==> src/rtl/alu_pkg.sv <==
// Shared opcode encodings for the ripple ALU bit cell.
package alu_pkg;

  localparam logic [1:0] ALU_AND = 2'd0;
  localparam logic [1:0] ALU_OR  = 2'd1;
  localparam logic [1:0] ALU_ADD = 2'd2;
  localparam logic [1:0] ALU_SLT = 2'd3;

  // SLT rides on a subtract, so the carry chain must stay live for it too.
  function automatic logic uses_adder(input logic [1:0] op);
    return (op == ALU_ADD) || (op == ALU_SLT);
  endfunction

endpackage

==> src/rtl/my_1bit_alu_v3_full_adder_1b.sv <==
// Single-bit full adder used by the ALU bit cell.
module full_adder_1b (
  input  logic a,
  input  logic b,
  input  logic cin,
  output logic sum,
  output logic cout
);

  assign sum  = a ^ b ^ cin;
  assign cout = (a & b) | (a & cin) | (b & cin);

endmodule

==> src/rtl/my_1bit_alu_v3.sv <==
// One-bit MIPS-style ALU slice: AND/OR/ADD/SLT with operand inversion,
// combinational outputs plus a registered copy of result and carry.
module my_1bit_alu_v3
  import alu_pkg::*;
(
  input  logic       clk,
  input  logic       rst,
  input  logic       in1,
  input  logic       in2,
  input  logic       carryIn,
  input  logic       ainvert,
  input  logic       binvert,
  input  logic       less,
  input  logic [1:0] op,
  output logic       carryOut,
  output logic       result,
  output logic       set,
  output logic       overflow,
  output logic       result_q,
  output logic       carry_q
);

  logic a;
  logic b;
  logic sum;
  logic cfa;

  assign a = in1 ^ ainvert;
  assign b = in2 ^ binvert;

  full_adder_1b u_fa (
    .a    (a),
    .b    (b),
    .cin  (carryIn),
    .sum  (sum),
    .cout (cfa)
  );

  // less is only looked at under SLT, so an undriven less never leaks out.
  always_comb begin
    result = 1'b0;
    case (op)
      ALU_AND: result = a & b;
      ALU_OR:  result = a | b;
      ALU_ADD: result = sum;
      ALU_SLT: result = less;
      default: result = 1'b0;
    endcase
  end

  assign carryOut = uses_adder(op) ? cfa : 1'b0;
  assign overflow = uses_adder(op) ? (carryIn ^ cfa) : 1'b0;
  assign set      = sum;

  always_ff @(posedge clk) begin
    if (rst) begin
      result_q <= 1'b0;
      carry_q  <= 1'b0;
    end else begin
      result_q <= result;
      carry_q  <= carryOut;
    end
  end

endmodule

==> config.mk <==
export PLATFORM = ihp-sg13g2
export DESIGN_NAME = my_1bit_alu_v3
export DESIGN_NICKNAME = d
export VERILOG_FILES = /design/src/rtl/alu_pkg.sv /design/src/rtl/my_1bit_alu_v3_full_adder_1b.sv /design/src/rtl/my_1bit_alu_v3.sv
export SDC_FILE = /design/constraint.sdc
export NUM_CORES = 1
export LEC_CHECK = 0
export BUFFER_PORTS_ARGS = -buffer_cell sg13g2_buf_2
export CAP_MARGIN = 40
export CORE_AREA = 20 20 83 86
export DETAILED_ROUTE_END_ITERATION = 10
export DIE_AREA = 0 0 103 106
export GPL_ROUTABILITY_DRIVEN = 0
export MAX_ROUTING_LAYER = Metal4
export PLACE_DENSITY = 0.34
export SKIP_CTS_REPAIR_TIMING = 1
export SLEW_MARGIN = 20
export SYNTH_ARGS = -nofsm -noshare
export SYNTH_HDL_FRONTEND = slang
export SYNTH_SLANG_ARGS = --single-unit
==> constraint.sdc <==
create_clock -name clk -period 1.6 [get_ports clk]
set_clock_uncertainty 0.1 [all_clocks]
set_input_delay 0.32 -clock clk [delete_from_list [all_inputs] [get_ports clk]]
set_output_delay 0.32 -clock clk [all_outputs]
set_load 0.05 [all_outputs]
Word-level counts from Yosys, hierarchy flattened --
Cells that the tools add are included.
Word-level totals: bits in writable memories 0, flip-flop bits (word level) 2, logic and storage cells 21, memories 0, bits in latches 0, output and inout port bits 6, input bits 10, memory bits (read-only) 0
Operators by class: multiply operators 0, add/sub/neg operators 0, div/mod/pow operators 0, order comparisons 0, bitwise operators 11, reductions and logical operators 2, shifts and indexed selects 0, eq/ne operators 3, mux-type cells 3
Operators with widths (number):
- bitwise XOR 1 bit | 5
- == test 2 bit, second input constant | 2
- case mux 1 bit (4 select lines) | 1
- AND 1 bit | 3
- bitwise OR 1 bit | 3
- == test 2 x 1 -> 1 bit, second input constant | 1
- logical NOT 2 bit | 1
- two-way mux 1 bit | 2
- logical OR 1 bit | 1

Logic depth before layout (Yosys ltp) --
Gate-level depths: netlist of the first run.
word-level depth 6, mapped depth 4, mapped depth without buffers 4

Cells and area by module --
From an unflattened synthesis of the first run, not the netlist that was laid out.
Unflattened totals: cells, all modules 20, area, all modules 290.3 µm²
Modules (own cells, without submodules):
- my_1bit_alu_v3 | times used 1, cells an instance 15, area an instance 237.6 µm², sequential area each 98.0 µm²
- full_adder_1b | times used 1, cells an instance 5, area an instance 52.6 µm², sequential area each 0.0 µm²

Worst setup path after synthesis of the first run --
OpenSTA, ideal clock, no wires.
kind input port to output port, start input port in2, end output port result, slack 57 ps, required time 1180 ps, path buffers 0, arrival 1123 ps, stages on the path 4, cells stage by stage xnor2_1 > xnor2_1 > mux2_2 > nor3_2
Between the ends: cells in the longest elaborated chain, start to end 4, elaborated cells between the ends (all ways) 6, classes of those cells mux: 1; bitwise: 5
RTL lines:
- from (decl) | line my_1bit_alu_v3.sv:9 | input logic in2,
- bitwise XOR 1 bit (*) | line my_1bit_alu_v3.sv:29 | assign b = in2 ^ binvert;
- bitwise XOR 1 bit (2 in series) | line my_1bit_alu_v3_full_adder_1b.sv:10 | assign sum = a ^ b ^ cin;
- case mux 1 bit (4 select lines) (*) | line my_1bit_alu_v3.sv:42 | case (op)
- to (decl) | line my_1bit_alu_v3.sv:16 | output logic result,
Mark *: on every way between the ends. The rest lies on a longest branch, timed or not.

Final worst setup path of the first run --
Same ends and word-level chain as after synthesis.

==> metrics.yaml, run 1 <==
grt_use_total_pct: 2.00
synth-warning-count: 1
drt_iter0_markers: 4
tns_ns: 0
dieArea_um2: 10900
layout-drive-gt1-share_pct: 44.7
cts_buffer_depth: 2
grt_max_degree: 7
start_util_pct: 9.37
cp.arrival_ns: 1.09
drc: 0
cts.sinks: 2
yosysSeqAreaShare_pct: 27.7
taps: 0
synth.largest_area_cell: "dfrbpq_1"
drt-pass1-iter-count: 3
p_per_area_nw_per_um2: 395
end_kind: "primary output"
synth_xor_area_share_pct: 16.4
seq_power_share_pct: 34.4
rows: 16
p_clk_share_pct: 25.1
route.metal4.wl_um: 0
muxShareOfSynthArea_pct: 5.64
netlist-cell-type-count: 16
switching_share_pct: 34.0
worstPathMaxFanout: 2
metal3RoutedLength_um: 483
via_count: 203
period_share_pct: 94.2
synth_comb_area_leader: "simple AND/OR/NAND/NOR gates"
wl_per_cell_um: 21.9
cts_tree: "done"
avgViaCountPerCell: 4.32
yosys.area_share.simple_pct: 34.9
relSlewSlack_pct: 90.7
synth_compound_area_share_pct: 10.3
max_freq_ghz: 0.664
outcome: "complete, no violations"
p_switching_uw: 72.2
worst-setup-path-type: "in -> out"
final_nets: 59
p_leak_nw: 201
num_antenna_cells: 0
cp.required_ns: 1.18
wirelength_um: 1030
die_h_um: 106
slew_violations: 0
grt_pass1_vias: 217
hp-class: "in -> reg"
setup_violations: 0
utilization_pct: 14.3
metal2Wirelength_um: 543
rsz0062_at_grt: "no"
postSynthAreaPerCell_um2: 13.6
die_w_um: 103
n_fill_cell: 297
syn_area_um2: 354
postRouteAntennaNets: 0
yosys-top-cells-area: "dfrbpq_1 (28%), xnor2_1 (16%), a21oi_1 (7.7%), nor4_2 (6.2%), mux2_2 (5.6%)"
p_int_uw: 140
crit_path_start: "in2"
period_needed_ns: 1.51
cts-buffers-inserted: 3
synth_top_area_share_pct: 27.7
comb_power_share_pct: 40.5
cp-start-kind: "input pin"
io_pins: 16
core_um2: 3770
dp_hpwl_um: 907
hold_viol_final: 0
cts.htree.levels: 1
drv_fanout: 0
syn_to_final_growth_pct: 52.3
cp-endpoint: "result"
overflow: 0
layout_commonest_cell: "buf_2"
clock-root-buffer: "buf_2"
worstMarginPinSlew_ns: 0.233
grt_pass1_wl_um: 1450
multi_input_area_um2: 238
antenna_found_initial: 0
register_area_um2: 98.0
final_cell_mix: "buf_2 (18), xnor2_1 (4), a21oi_1 (3)"
ys_ff_latch: 2
port_buffers: 15
peakVddDrop_mv: 0.564
maxCapViolations: 0
path_clk_slew_ns: 0.02
postSynthCellCount: 26
## cell usage after synthesis
cell type	count
dfrbpq_1	2
a21oi_1	3
nor2_1	2
tiehi	1
o21ai_1	1
xnor2_1	4
and2_1	1
inv_1	2
mux2_2	1
nand3_1	1
nand2_1	1
nor2b_1	2
nor3_2	1
nand2b_1	1
nor4_2	1
nor3_1	2
## flip-flops by register name, indices dropped and copies added (netlist names)
register,cells
carry_q,1
result_q,1
## power by group through the flow
stage / Clock [mW] / Combinational (mW) / Sequential, mW
after floorplan: 0 / 0.0518 / 0.0804
after global routing: 0.0613 / 0.0925 / 0.0734
after global placement: 0 / 0.0884 / 0.0736
after detailed placement: 0 / 0.0886 / 0.0735
final: 0.0534 / 0.0861 / 0.0731
after CTS: 0.0552 / 0.0887 / 0.0731
## area by class of cell
cell class                 count  area share, %
timing repair buffer          17           27.9
inverter                       2           2.02
tie                            2           2.69
clock buffer                   3           5.05
sequential                     2           18.2
multi-input combinational     21           44.1
## worst min-delay path by stage
stage / startpoint / to / slack (ns) / cells past startpoint
2_1_floorplan: rst / result_q$_SDFF_PP0_ / 0.28 / 1
3_3_place_gp: rst / result_q$_SDFF_PP0_ / 0.36 / 2
3_5_place_dp: rst / result_q$_SDFF_PP0_ / 0.36 / 2
4_1_cts: rst / result_q$_SDFF_PP0_ / 0.22 / 2
5_1_grt: rst / result_q$_SDFF_PP0_ / 0.21 / 2
6_report: rst / result_q$_SDFF_PP0_ / 0.22 / 2
## worst max-delay path: stages
cell	delay, ns
buf_2	0.06
xnor2_1	0.10
xnor2_1	0.15
mux2_2	0.23
nor3_2	0.07
buf_2	0.16
## cells by family after synthesis
kind of cell / count (synthesis)
and+or+nand+nor: 12
AOI/OAI and AO/OA: 4
xor gates and xnor gates: 4
DFF: 2
buffers and inverters: 2
muxes: 1
other: 1
## through the flow
stage	hold WS (ns)	instances	power [mW]	instance area, µm²	worst slack [ns]
after global placement	0.361	44	0.162	512	0.0689
after floorplan	0.278	27	0.132	361	0.0567
after detailed placement	0.357	44	0.162	512	0.0708
after CTS	0.222	47	0.217	539	0.0703
after global routing	0.215	47	0.227	539	0.00835
final	0.224	47	0.213	539	0.0933
## metal layers
layer   global-route usage (%)  up-vias  part of all wire, %
Metal3                    2.44        0                   47
Metal2                    3.40       74                   53
Metal4                       0        0                    0
Metal1                       -      129                    -
Metal5                       -        -                    0
No activity file was read; power rests on OpenSTA's default activity.
==> run 2: changes to the inputs <==
Settings changed: BUFFER_PORTS_ARGS -buffer_cell sg13g2_buf_2 to not set, DONT_BUFFER_PORTS set to 1, PLACE_DENSITY 0.34 to 0.3.
==> run 2 against run 1 <==
Effect of this change:
- critical path depth is 1 lower
- cell count is 26% lower
- first-iteration DRC count increased to 2.5 times the previous value
- combinational power is 16% lower
- design area fell by 17%
- setup slack gained 0.070 ns
- routed wire length down 5.6%
- clock power up 0.7%
- sequential power grew 9.8%
- largest cell class unchanged
==> metrics.yaml, run 2 (synthesis results as in run 1) <==
final_cell_mix: "buf_2 (6), xnor2_1 (4), a21oi_1 (3)"
antenna_found_initial: 0
clock-root-buffer: "buf_2"
drv_fanout: 0
rows: 16
worstMarginPinSlew_ns: 0.276
cts_buffer_depth: 2
via_count: 184
metal3_usage_pct: 2.47
port_buffers: 0
setup_violations: 0
cp-start-kind: "input pin"
cts_tree: "done"
relSlewSlack_pct: 89.0
hp-class: "in -> reg"
outcome: "complete, no violations"
slew_violations: 0
cts-buffers-inserted: 3
post-place-ws_ns: 0.154
wl_per_cell_um: 27.7
die_w_um: 103
use_metal2_pct: 2.80
num_antenna_cells: 0
design_area_um2: 446
wirelength_um: 969
layout_commonest_cell: "buf_2"
place_area_um2: 419
drc: 0
die_h_um: 106
postRouteAntennaNets: 0
grt_pass1_wl_um: 1350
path_clk_slew_ns: 0.02
cp.required_ns: 1.18
max_freq_ghz: 0.696
p_leak_nw: 207
utilization_pct: 11.8
worst-setup-path-type: "in -> out"
p_per_area_nw_per_um2: 463
use_metal4_pct: 0
start_util_pct: 9.37
avgViaCountPerCell: 5.26
end_kind: "primary output"
cts.htree.levels: 1
drt-pass1-iter-count: 2
grt_use_total_pct: 1.84
maxCapViolations: 0
period_share_pct: 89.8
syn_to_final_growth_pct: 26.2
rsz0062_at_grt: "no"
core_um2: 3770
drt_iter0_markers: 10
grt_pass1_vias: 213
cp.arrival_ns: 1.02
peakVddDrop_mv: 0.766
io_pins: 16
overflow: 0
tns_ns: 0
grt_max_degree: 8
period_needed_ns: 1.44
taps: 0
cts.sinks: 2
top_regs: "carry_q x1, result_q x1"
worstPathMaxFanout: 7
layout-drive-gt1-share_pct: 28.6
dieArea_um2: 10900
worst_slack_ns: 0.163
hold_viol_final: 0
busiest_layer: "Metal2"
final_nets: 47
[run 2: area by class of cell]
class / instances / area, µm²
sequential: 2 / 98.0
tie: 2 / 14.5
multi-input combinational: 21 / 238
timing repair buffer: 5 / 58.1
fill: 291 / 3330
inverter: 2 / 10.9
clock buffer: 3 / 27.2
[run 2: worst paths after layout]
kind,depth (start not counted),startpoint,slack (ns),endpoint
setup / recovery,5,in1,0.16,result
hold / removal,1,rst,0.15,result_q$_SDFF_PP0_
[run 2: per-stage QoR]
| stage | instances | hold slack (ns) | power, mW |
|---|---|---|---|
| 4_1_cts | 35 | 0.145 | 0.210 |
| 6_report | 35 | 0.146 | 0.206 |
| 3_3_place_gp | 32 | 0.282 | 0.154 |
| 5_1_grt | 35 | 0.141 | 0.216 |
| 3_5_place_dp | 32 | 0.282 | 0.155 |
| 2_1_floorplan | 27 | 0.278 | 0.132 |
[run 2: routing by layer]
metal	share of wire [%]	wire length, µm
Metal2	44	426
Metal3	56	543
Metal4	0	0
Metal5	0	0
[run 2: where the power goes]
| group | internal (mW) | switching (mW) |
|---|---|---|
| sequential | 0.0727 | 0.00765 |
| combinational | 0.0278 | 0.0445 |
| clock | 0.0363 | 0.0173 |
[run 2: critical path, stage by stage]
cell and delay [ns]:
xnor2_1 0.22, nand2_1 0.13, a21oi_1 0.16, nor3_2 0.08, buf_8 0.10
==> run 3: changes to the inputs <==
--- a/constraint.sdc
+++ b/constraint.sdc
@@ -4,2 +4,2 @@
 set_output_delay 0.32 -clock clk [all_outputs]
-set_load 0.05 [all_outputs]
+set_load 0.01 [all_outputs]
==> run 3 against run 2 <==
Effect of this change:
- global-route usage decreased by 0.054 points
- worst hold slack got worse by 0.00077 ns
- critical endpoint unchanged
- combinational power shrank 48%
- design area fell by 11%
- routed wire length down 3.4%
- sequential share of layout area rose by 2.8 points
- critical path depth decreased by 1
- via count down 14%
- largest cell class unchanged
- setup slack improved by 0.096 ns
- total power down 19%
==> metrics.yaml, run 3 (synthesis results as in run 1) <==
outcome: "complete, no violations"
antenna_found_initial: 0
num_antenna_cells: 0
cts.sinks: 2
postRouteAntennaNets: 0
p_per_area_nw_per_um2: 420
period_needed_ns: 1.34
die_h_um: 106
slew_violations: 0
relSlewSlack_pct: 88.9
overflow: 0
setup_violations: 0
avgViaCountPerCell: 5.13
cts.htree.levels: 1
grt_max_degree: 8
cts_buffer_depth: 2
cp.required_ns: 1.18
cts_tree: "done"
cts-buffers-inserted: 3
taps: 0
hp-class: "in -> reg"
drv_fanout: 0
layout_commonest_cell: "xnor2_1"
drt-pass1-iter-count: 2
syn_to_final_growth_pct: 11.8
wirelength_um: 936
stdcell_count: 31
drc: 0
cp.arrival_ns: 0.92
grt_pass1_wl_um: 1240
hold_depth: 1
p_leak_nw: 210
drt_iter0_markers: 3
final_cell_mix: "xnor2_1 (4), a21oi_1 (3), buf_2 (3)"
worstMarginPinSlew_ns: 0.277
die_w_um: 103
layout-drive-gt1-share_pct: 19.4
worstPathMaxFanout: 2
rows: 16
peakVddDrop_mv: 0.323
grt_pass1_vias: 168
io_pins: 16
worst-setup-path-type: "in -> out"
end_kind: "primary output"
hold_viol_final: 0
rsz0062_at_grt: "no"
tns_ns: 0
dp.cells: 28
path_clk_slew_ns: 0.02
via_count: 159
core_um2: 3770
dieArea_um2: 10900
final_nets: 43
period_share_pct: 83.8
port_buffers: 0
top_regs: "carry_q x1, result_q x1"
grt_use_total_pct: 1.79
maxCapViolations: 0
start_util_pct: 9.37
max_freq_ghz: 0.745
cp-start-kind: "input pin"
clock-root-buffer: "buf_2"
wl_per_cell_um: 30.2
-- run 3: cell types whose count changed in the layout (fill, tap and decap cells not counted) --
cell and delta:
buf_8 -1, buf_2 -3
-- run 3: worst max-delay path, cell delays in order --
cell	delay, ns
xnor2_1	0.10
xnor2_1	0.16
mux2_2	0.23
nor3_2	0.12
-- run 3: where the power goes --
group	switching [mW]	internal [mW]	total (mW)
registers	0.00177	0.0726	0.0744
clock network	0.0175	0.0363	0.0541
logic	0.0220	0.0159	0.0378
total	0.0413	0.125	0.166
-- run 3: cell type report --
type	instances	area (µm²)
multi-input cells	21	238
inverters	2	10.9
clock buffers	3	27.2
tie cells	2	14.5
repair buffers	1	7.26
flip-flops and latches	2	98.0
fillers	296	3380
-- run 3: path summary, 6_finish.rpt --
kind / from / to / slack [ns]
min: rst / result_q$_SDFF_PP0_ / 0.15
max: in2 / result / 0.26
-- run 3: metrics by stage --
step | setup slack [ns] | util (%) | total power, mW | hold WS [ns] | instance area (µm²)
after floorplan | 0.239 | - | 0.106 | 0.278 | 361
after global placement | 0.236 | 9.76 | 0.115 | 0.281 | 368
after detailed placement | 0.233 | 9.76 | 0.114 | 0.281 | 368
after CTS | 0.233 | 10.5 | 0.170 | 0.143 | 396
after global routing | 0.145 | 10.5 | 0.177 | 0.137 | 396
final | 0.259 | 10.5 | 0.166 | 0.145 | 396
-- run 3: layer usage --
layer	global-route usage (%)	routed length (µm)
Metal5	-	0
Metal4	0	0
Metal2	2.80	417
Metal3	2.34	519
